==> src/rtl/expr_pkg.sv <==
// Shared types for the expression arbiter: top FSM states, validator states,
// character classes and the byte classifier.
package expr_pkg;

    localparam logic [7:0] TERM_DEFAULT = 8'h3B;

    typedef enum logic [1:0] {
        IDLE,
        FEED,
        REPORT
    } arb_state_t;

    typedef enum logic [1:0] {
        EMPTY,
        NUM,
        OP,
        BAD
    } chk_state_t;

    typedef enum logic [1:0] {
        CLS_DIGIT,
        CLS_OP,
        CLS_OTHER,
        CLS_TERM
    } char_class_t;

    // The terminator is tested first so it always wins over the other classes.
    function automatic char_class_t classify(input logic [7:0] ch, input logic [7:0] term);
        char_class_t cls;
        if (ch == term) begin
            cls = CLS_TERM;
        end else if (ch >= 8'h30 && ch <= 8'h39) begin
            cls = CLS_DIGIT;
        end else if (ch == 8'h2B || ch == 8'h2A) begin
            cls = CLS_OP;
        end else begin
            cls = CLS_OTHER;
        end
        return cls;
    endfunction

endpackage

==> src/rtl/expr_check.sv <==
// Expression validator FSM plus saturating character counter.
// Optional feature macro: EXPR_MULTIDIGIT_EN (multi-digit operands accepted).
//
// state | meaning
// EMPTY | nothing accepted yet in this frame
// NUM   | last character completed an operand
// OP    | last character was an operator, operand expected next
// BAD   | frame is malformed or too long; sticky until cleared
module expr_check
    import expr_pkg::*;
#(
    parameter int unsigned MAXLEN = 15,
    localparam int unsigned LW = $clog2(MAXLEN + 2)
)(
    input  logic          clk,
    input  logic          clr,
    input  logic          clear,
    input  logic          step,
    input  char_class_t   char_class,
    output chk_state_t    state,
    output logic [LW-1:0] length
);

    localparam logic [LW-1:0] LEN_SAT = LW'(MAXLEN + 1);

    chk_state_t    state_nxt;
    logic [LW-1:0] length_nxt;

    // Next validator state and length for one accepted non-terminator byte.
    always_comb begin
        length_nxt = (length == LEN_SAT) ? length : length + LW'(1);
        state_nxt  = state;
        case (state)
            EMPTY: state_nxt = (char_class == CLS_DIGIT) ? NUM : BAD;
            NUM: begin
                if (char_class == CLS_OP) begin
                    state_nxt = OP;
`ifdef EXPR_MULTIDIGIT_EN
                end else if (char_class == CLS_DIGIT) begin
                    state_nxt = NUM;
`endif
                end else begin
                    state_nxt = BAD;
                end
            end
            OP:      state_nxt = (char_class == CLS_DIGIT) ? NUM : BAD;
            default: state_nxt = BAD;
        endcase
        // An over-long frame can never be valid, whatever its content.
        if (length_nxt == LEN_SAT) begin
            state_nxt = BAD;
        end
    end

    // Validator and counter registers; cleared at the start of every grant.
    always_ff @(posedge clk or negedge clr) begin
        if (!clr) begin
            state  <= EMPTY;
            length <= '0;
        end else if (clear) begin
            state  <= EMPTY;
            length <= '0;
        end else if (step) begin
            state  <= state_nxt;
            length <= length_nxt;
        end
    end

endmodule

==> src/rtl/expr_arbiter.sv <==
// Round-robin sharing of one expression validator between two byte-stream
// requesters. A grant lasts for a whole frame; the verdict is a one-cycle
// strobe tagged with the requester ID.
// Optional feature macro: EXPR_MULTIDIGIT_EN (handled inside expr_check).
//
// state  | meaning
// IDLE   | no frame in progress, waiting for any requester
// FEED   | granted requester streams bytes into the validator
// REPORT | verdict strobe, last-served pointer updated
module expr_arbiter
    import expr_pkg::*;
#(
    parameter int unsigned MAXLEN = 15,
    parameter logic [7:0]  TERM   = TERM_DEFAULT,
    localparam int unsigned LW    = $clog2(MAXLEN + 2)
)(
    input  logic          clk,
    input  logic          clr,
    input  logic          req0_valid,
    input  logic [7:0]    req0_data,
    output logic          req0_ready,
    input  logic          req1_valid,
    input  logic [7:0]    req1_data,
    output logic          req1_ready,
    output logic          res_valid,
    output logic          res_id,
    output logic          res_ok,
    output logic [LW-1:0] res_len
);

    arb_state_t    state;
    arb_state_t    state_nxt;
    logic          grant;
    logic          grant_nxt;
    logic          last;
    logic          last_nxt;

    logic          sel_valid;
    logic [7:0]    sel_data;
    char_class_t   sel_class;

    logic          clear;
    logic          step;
    logic          term_accept;

    chk_state_t    chk_state;
    logic [LW-1:0] chk_len;

    // Route the granted requester's byte to the classifier.
    always_comb begin
        sel_valid = grant ? req1_valid : req0_valid;
        sel_data  = grant ? req1_data  : req0_data;
        sel_class = classify(sel_data, TERM);
    end

    // Arbiter next state, grant decision and handshake outputs.
    always_comb begin
        state_nxt   = state;
        grant_nxt   = grant;
        last_nxt    = last;
        clear       = 1'b0;
        step        = 1'b0;
        term_accept = 1'b0;
        req0_ready  = 1'b0;
        req1_ready  = 1'b0;
        case (state)
            IDLE: begin
                if (req0_valid || req1_valid) begin
                    clear     = 1'b1;
                    state_nxt = FEED;
                    if (req0_valid && req1_valid) begin
                        grant_nxt = ~last;
                    end else begin
                        grant_nxt = req1_valid;
                    end
                end
            end
            FEED: begin
                req0_ready = ~grant;
                req1_ready = grant;
                if (sel_valid) begin
                    if (sel_class == CLS_TERM) begin
                        term_accept = 1'b1;
                        state_nxt   = REPORT;
                    end else begin
                        step = 1'b1;
                    end
                end
            end
            REPORT: begin
                last_nxt  = grant;
                state_nxt = IDLE;
            end
            default: state_nxt = IDLE;
        endcase
    end

    // Arbiter state, current grant and last-served pointer.
    always_ff @(posedge clk or negedge clr) begin
        if (!clr) begin
            state <= IDLE;
            grant <= 1'b0;
            last  <= 1'b1;
        end else begin
            state <= state_nxt;
            grant <= grant_nxt;
            last  <= last_nxt;
        end
    end

    // Verdict registers: strobe pulses once, payload holds until the next frame ends.
    always_ff @(posedge clk or negedge clr) begin
        if (!clr) begin
            res_valid <= 1'b0;
            res_id    <= 1'b0;
            res_ok    <= 1'b0;
            res_len   <= '0;
        end else begin
            res_valid <= term_accept;
            if (term_accept) begin
                res_id  <= grant;
                res_ok  <= (chk_state == NUM);
                res_len <= chk_len;
            end
        end
    end

    expr_check #(
        .MAXLEN(MAXLEN)
    ) u_check (
        .clk       (clk),
        .clr       (clr),
        .clear     (clear),
        .step      (step),
        .char_class(sel_class),
        .state     (chk_state),
        .length    (chk_len)
    );

endmodule

==> config.mk <==
export PLATFORM = asap7
export DESIGN_NAME = expr_arbiter
export DESIGN_NICKNAME = d
export VERILOG_FILES = /design/src/rtl/expr_pkg.sv /design/src/rtl/expr_check.sv /design/src/rtl/expr_arbiter.sv
export SDC_FILE = /design/constraint.sdc
export NUM_CORES = 1
export LEC_CHECK = 0
export ABC_CLOCK_PERIOD_IN_PS = 625
export BUFFER_PORTS_ARGS = -buffer_cell BUFx2_ASAP7_75t_R
export CAP_MARGIN = 20
export CORE_UTILIZATION = 50
export CORNER = TC
export CTS_CLUSTER_SIZE = 8
export DETAILED_ROUTE_END_ITERATION = 16
export PLACE_DENSITY = 0.76
export SLEW_MARGIN = 20
export SYNTH_ARGS = -nofsm -noshare
export SYNTH_HDL_FRONTEND = slang
export SYNTH_HIERARCHICAL = 1
export SYNTH_MINIMUM_KEEP_SIZE = 0
export SYNTH_SLANG_ARGS = --single-unit
==> constraint.sdc <==
# times in ps, capacitances in fF
create_clock -name clk -period 625 [get_ports clk]
set_clock_uncertainty 15 [all_clocks]
set_input_delay 62.5 -clock clk [delete_from_list [all_inputs] [get_ports clk]]
set_output_delay 62.5 -clock clk [all_outputs]
set_load 2 [all_outputs]
=== Word-level counts from Yosys, hierarchy flattened ===
Cells that the tools add are included.

* Bits of input ports: 20
* Flip-flop bits (word level): 19
* Word-level logic and storage cells: 68

* Equal/unequal tests: 14
* Magnitude comparators: 2
* Multiplexer cells: 29
* Reductions and logical operators: 11
* Add/sub/neg operators: 1
* Bitwise gates (word level): 2

{| class="wikitable"
|+ Operators with widths
! operator !! count
|-
| 8-bit by 6-bit equality test with 1-bit output (second input constant) || 3
|-
| 2-bit two-way mux || 10
|-
| 5-bit two-way mux || 3
|-
| 1-bit two-way mux || 13
|-
| 5-bit equality test (second input constant) || 2
|-
| 8-bit by 6-bit >= comparator with 1-bit output (second input constant) || 1
|-
| 8-bit by 6-bit <= comparator with 1-bit output (second input constant) || 1
|-
| 8-bit two-way mux || 1
|-
| 2-bit case mux with 2 select lines || 2
|-
| 2-bit by 1-bit equality test with 1-bit output (second input constant) || 3
|-
| 2-bit equality test (second input constant) || 3
|-
| 2-bit zero test || 3
|-
| 2-bit != test (second input constant) || 3
|-
| 5-bit by 1-bit adder with 5-bit output (second input constant) || 1
|-
| 3-bit AND reduction || 1
|-
| 1-bit logical AND || 2
|-
| 1-bit logical OR || 2
|-
| 1-bit NOT || 2
|-
| 2-bit AND reduction || 1
|-
| 2-bit nonzero test || 1
|-
| 2-bit OR reduction || 1
|}

=== Depth between registers and ports, before layout ===
* Depth after elaboration: 12
* Gate-level depth with buffers: 12
* Depth with buffers taken out: 9

=== Cells and area by module ===
The synthesis kept the hierarchy.

{| class="wikitable"
|+ By module, submodules not included
! module !! area an instance (µm²) !! times used !! sequential area each (µm²) !! cells an instance
|-
| expr_arbiter || 10.877 || 1 || 4.549 || 85
|-
| expr_check || 5.759 || 1 || 2.654 || 42
|}

=== Worst setup path before layout ===
OpenSTA, ideal clock, no wires.

* Kind: reg-to-reg
* Start: reg grant
* End: reg u_check.length[3]
* Cell stages (with the launch flop): 13
* Slack: 260.7 ps
* Library setup time: 18.8 ps
* Period minus slack after synthesis: 364.3 ps
* Arrival: 330.5 ps
* Path through: DFFASRHQNx1 BUFx6f AND2x2 AO32x1 AND4x1 BUFx6f INVx1 AND2x2 BUFx3 INVx2 OR4x1 XNOR2x2 AND2x2

* Longest elaborated chain between the ends: 11
* Elaborated cells on any way between the ends: 17
* Those cells by class: order compare: 2; eq/ne: 4; mux: 8; reduce/logical: 3

{| class="wikitable"
|+ Ends and longest elaborated chain
! what !! line !! text
|-
| start: declaration || expr_arbiter.sv:33 || <nowiki>logic grant;</nowiki>
|-
| start signal: assignment || expr_arbiter.sv:106 || <nowiki>grant <= grant_nxt;</nowiki>
|-
| branches (longest 8 deep; another with 8-bit by 6-bit >= comparator with 1-bit output) || n/a ||
|-
| 1-bit two-way mux * || expr_arbiter.sv:81 || <nowiki>if (sel_valid) begin</nowiki>
|-
| 1-bit two-way mux * || expr_arbiter.sv:66 || <nowiki>case (state)</nowiki>
|-
| via step || expr_arbiter.sv:43 || <nowiki>logic step;</nowiki>
|-
| 2-bit nonzero test (no source line) * || n/a ||
|-
| end signal: assignment || expr_check.sv:65 || <nowiki>length <= length_nxt;</nowiki>
|-
| end: declaration || expr_check.sv:21 || <nowiki>output logic [LW-1:0] length</nowiki>
|}

Mark *: on every way through the listed nets, which the timed path passes.
A chain may end at the register's enable or synchronous reset.

=== Worst setup path after layout ===
Ends and elaborated chain as after synthesis.

==> out/qor.log <==
INFO  status         run_status=completed
INFO  floorplanning  core.rowCount=21
INFO  power_and_ir_drop vdd.ir_drop.worst=3.30mV
INFO  power_and_ir_drop cellInternalPower=0.0000694W
INFO  power_and_ir_drop sw_frac_of_total=0.380
INFO  routing        drt_first_pass_iters=2
INFO  clocking       cts_bufs_inserted=3
INFO  yosys          syn-instance-count=127
INFO  critical_path  worst-setup-path-type=reg2reg
INFO  timing         period_needed=413ps
INFO  final_layout   post_layout_nonfiller_instances=215
INFO  power_and_ir_drop power.share.sequential=0.390
INFO  floorplanning  floorplan_die_height=7.77um
INFO  power_and_ir_drop combPwrFrac=0.402
INFO  timing         slew-limit-headroom=0.730
INFO  place          routabilityCongestion=0.489
INFO  critical_path  critPathMaxFanout=10
INFO  hold_path      holdCritPathClass=in2async
INFO  routing        dr_total_vias=1304
INFO  global_routing global_route.overflow_total=0
INFO  floorplanning  design.portCount=30
INFO  timing         tns=0ps
INFO  clocking       clk_pin_slew=36ps
INFO  yosys          ys_warn_count=33
INFO  global_routing maximum_number_of_pins_on_one_net_before_global_route_repair=20
INFO  yosys          synthesis.area_per_instance=0.131um^2
INFO  routing        wire_per_inst=1.44um
INFO  final_layout   n_antenna_cell=0
INFO  critical_path  worstPathRequired=643ps
INFO  routing        drt-total-wl=309um
INFO  clocking       cts_max_level=1
INFO  clocking       clk_path_buf_depth=2
INFO  yosys          postSynth.asyncResetShare=1.00
INFO  routing        antenna_violating_nets_left=0
INFO  power_and_ir_drop power=0.000112W
INFO  yosys          synth.ff_latch_count=19
INFO  routing        drc_errors=0
INFO  power_and_ir_drop power.leakage=14.7nW
INFO  final_layout   post_route_cells_drive_above_1_share=0.370
INFO  floorplanning  die_area=60.3um^2
INFO  critical_path  worst_ep_arrival_time=431ps
INFO  clocking       post-cts-setup-buffer-count=0
INFO  clocking       cts.root.buffer_cell=BUFx2
INFO  floorplanning  die_width=7.77um
INFO  global_routing first_global_vias=1305
INFO  yosys          postSynth.topFlopCell=DFFASRHQNx1
INFO  timing         rsz0062_at_grt=false
INFO  power_and_ir_drop clockPowerShare=0.208
INFO  timing         clock.fmax=2.42GHz
INFO  critical_path  cp-end-kind=flip-flop
INFO  global_routing grt_use_total=0.0661
INFO  routing        drt_first_iter_violations=19
INFO  floorplanning  starting_utilization_of_the_core_area=0.513
INFO  clocking       postCtsResizedCells=0
INFO  floorplanning  floorplan.core_area=32.5um^2
INFO  critical_path  crit_start=grant
INFO  timing         final_setup_vio_count=0
INFO  final_layout   fillerInstances=178
INFO  timing         report.final.hold_viol_count=0
INFO  place          numPortBuffers=29
INFO  clocking       clkLatencyLatePin=48ps
INFO  timing         transition_time_at_the_pin_with_the_least_slew_margin=86.5ps
INFO  yosys          synth.cell_area=16.6um^2
INFO  critical_path  start_kind=flip-flop
INFO  clocking       ctsHoldBuffers=0
INFO  timing         period_utilization=0.661
INFO  final_layout   syn_to_final_growth=24.3%
INFO  timing         finalMaxSlewViolations=0
INFO  critical_path  rr_worst_depth=9
INFO  power_and_ir_drop p_sw=0.0000426W
INFO  final_layout   nNetsFinal=194
INFO  place          dpl.cell_count=211
INFO  clocking       tritoncts=done
INFO  power_and_ir_drop pwr_density_cell=5420nW/um^2
INFO  yosys          seq_area_frac_synth=0.433
INFO  clocking       clock-sinks=19
INFO  critical_path  crit-reg2reg-launch=grant
INFO  yosys          netlist-cell-type-count=28
INFO  job            drv.max_cap_violation_count=0
INFO  global_routing first_pass_grt_wire_length=508um
INFO  routing        viasPerCell=6.07
INFO  place          dp.final_hpwl=250um
[placed cells by master (no fill, tap or decap), types with 2 or more instances in the layout]
master,synthesis,routed
BUFx2,0,32
INVx1,23,23
DFFASRHQNx1,19,19
TIEHIx1,2,19
AND3x1,14,14
AND2x2,7,7
OA21x2,6,6
OR3x1,5,5
OAI21x1,5,5
AO21x2,5,5
AO32x1,4,4
NOR2x1,4,4
OA211x2,4,4
AO21x1,4,4
NAND2x1,4,4
AND4x1,3,3
OR4x1,2,2
OR5x1,2,2
XNOR2x2,2,2
[cells by family (layout without fill, tap and decap cells)]
| family | Yosys count | count (layout) | synth area share |
|---|---|---|---|
| simple gates | 45 | 45 | 0.252 |
| compound gates | 29 | 29 | 0.188 |
| buf+inv | 30 | 59 | 0.103 |
| other cells | 2 | 19 | 0.00526 |
| xor+xnor | 2 | 2 | 0.0193 |
| flops | 19 | 19 | 0.433 |
[power by group through the flow]
stage / Clock (W) / Combinational [W] / Sequential (W)
after global routing: 0.0000248 / 0.0000472 / 0.0000443
after floorplan: 0 / 0.0000402 / 0.0000422
after global placement: 0 / 0.0000440 / 0.0000442
after CTS: 0.0000236 / 0.0000450 / 0.0000435
after detailed placement: 0 / 0.0000449 / 0.0000446
final: 0.0000233 / 0.0000451 / 0.0000437
[cell type report]
type	instances	area, um^2	share of cell area
Tie cell	19	0.831	0.0402
Sequential cell	19	7.20	0.348
Tap cell	42	1.22	0.0592
Clock buffer	4	0.423	0.0205
Multi-Input combinational cell	76	7.64	0.370
Inverter	26	1.24	0.0599
Timing Repair Buffer	29	2.11	0.102
[state kept, by name (all words and copies together), names as in the netlist]
register and flops:
grant 1, last 1, res_id 1, res_len 5, res_ok 1, res_valid 1
state 2, u_check/length 5, u_check/state 2
[Yosys cell counts (3+ instances only)]
cell type | instances | area (um^2)
AND4x1 | 3 | 0.306
AND3x1 | 14 | 1.22
OA211x2 | 4 | 0.467
INVx1 | 23 | 1.01
AO21x1 | 4 | 0.350
OAI21x1 | 5 | 0.583
OA21x2 | 6 | 0.612
AO32x1 | 4 | 0.467
OR3x1 | 5 | 0.437
AND2x2 | 7 | 0.612
AO21x2 | 5 | 0.510
NAND2x1 | 4 | 0.350
NOR2x1 | 4 | 0.350
DFFASRHQNx1 | 19 | 7.20
[metrics by stage]
step | utilization | hold slack (ps) | setup WS [ps] | instance area (um^2)
3_3_place_gp | 0.624 | 56.3 | 229 | 20.3
4_1_cts | 0.637 | 4.25 | 216 | 20.7
5_1_grt | 0.637 | 2.01 | 203 | 20.7
2_1_floorplan | - | 20.8 | 261 | 17.4
6_report | 0.637 | 3.78 | 212 | 20.7
3_5_place_dp | 0.624 | 57.1 | 224 | 20.3
[critical path, cell delays in order, from the launching register on]
cell and delay [ps]:
DFFASRHQNx1 98, AND2x2 38, AO32x1 35, AND4x1 44, INVx1 24, AND2x2 36, INVx2 16, OR4x1 41
XNOR2x2 30, AND2x2 19
[layer usage]
layer	global-route usage	up-vias	wire length [um]
M7	0	-	0
M6	0	0	0
M5	0.0291	0	24
M4	0.0224	29	24
M3	0.143	77	158
M2	0.128	695	102
M1	-	503	-
[path summary, 6_finish.rpt]
kind | endpoint | slack [ps]
min in group clk | grant | 42
max in group asynchronous | last | 543
min reg2reg | last | 55
min | res_len[4] | 4
max reg2reg | u_check/length[3] | 212
max | u_check/length[3] | 212
Power figures use the tool's default switching activity.
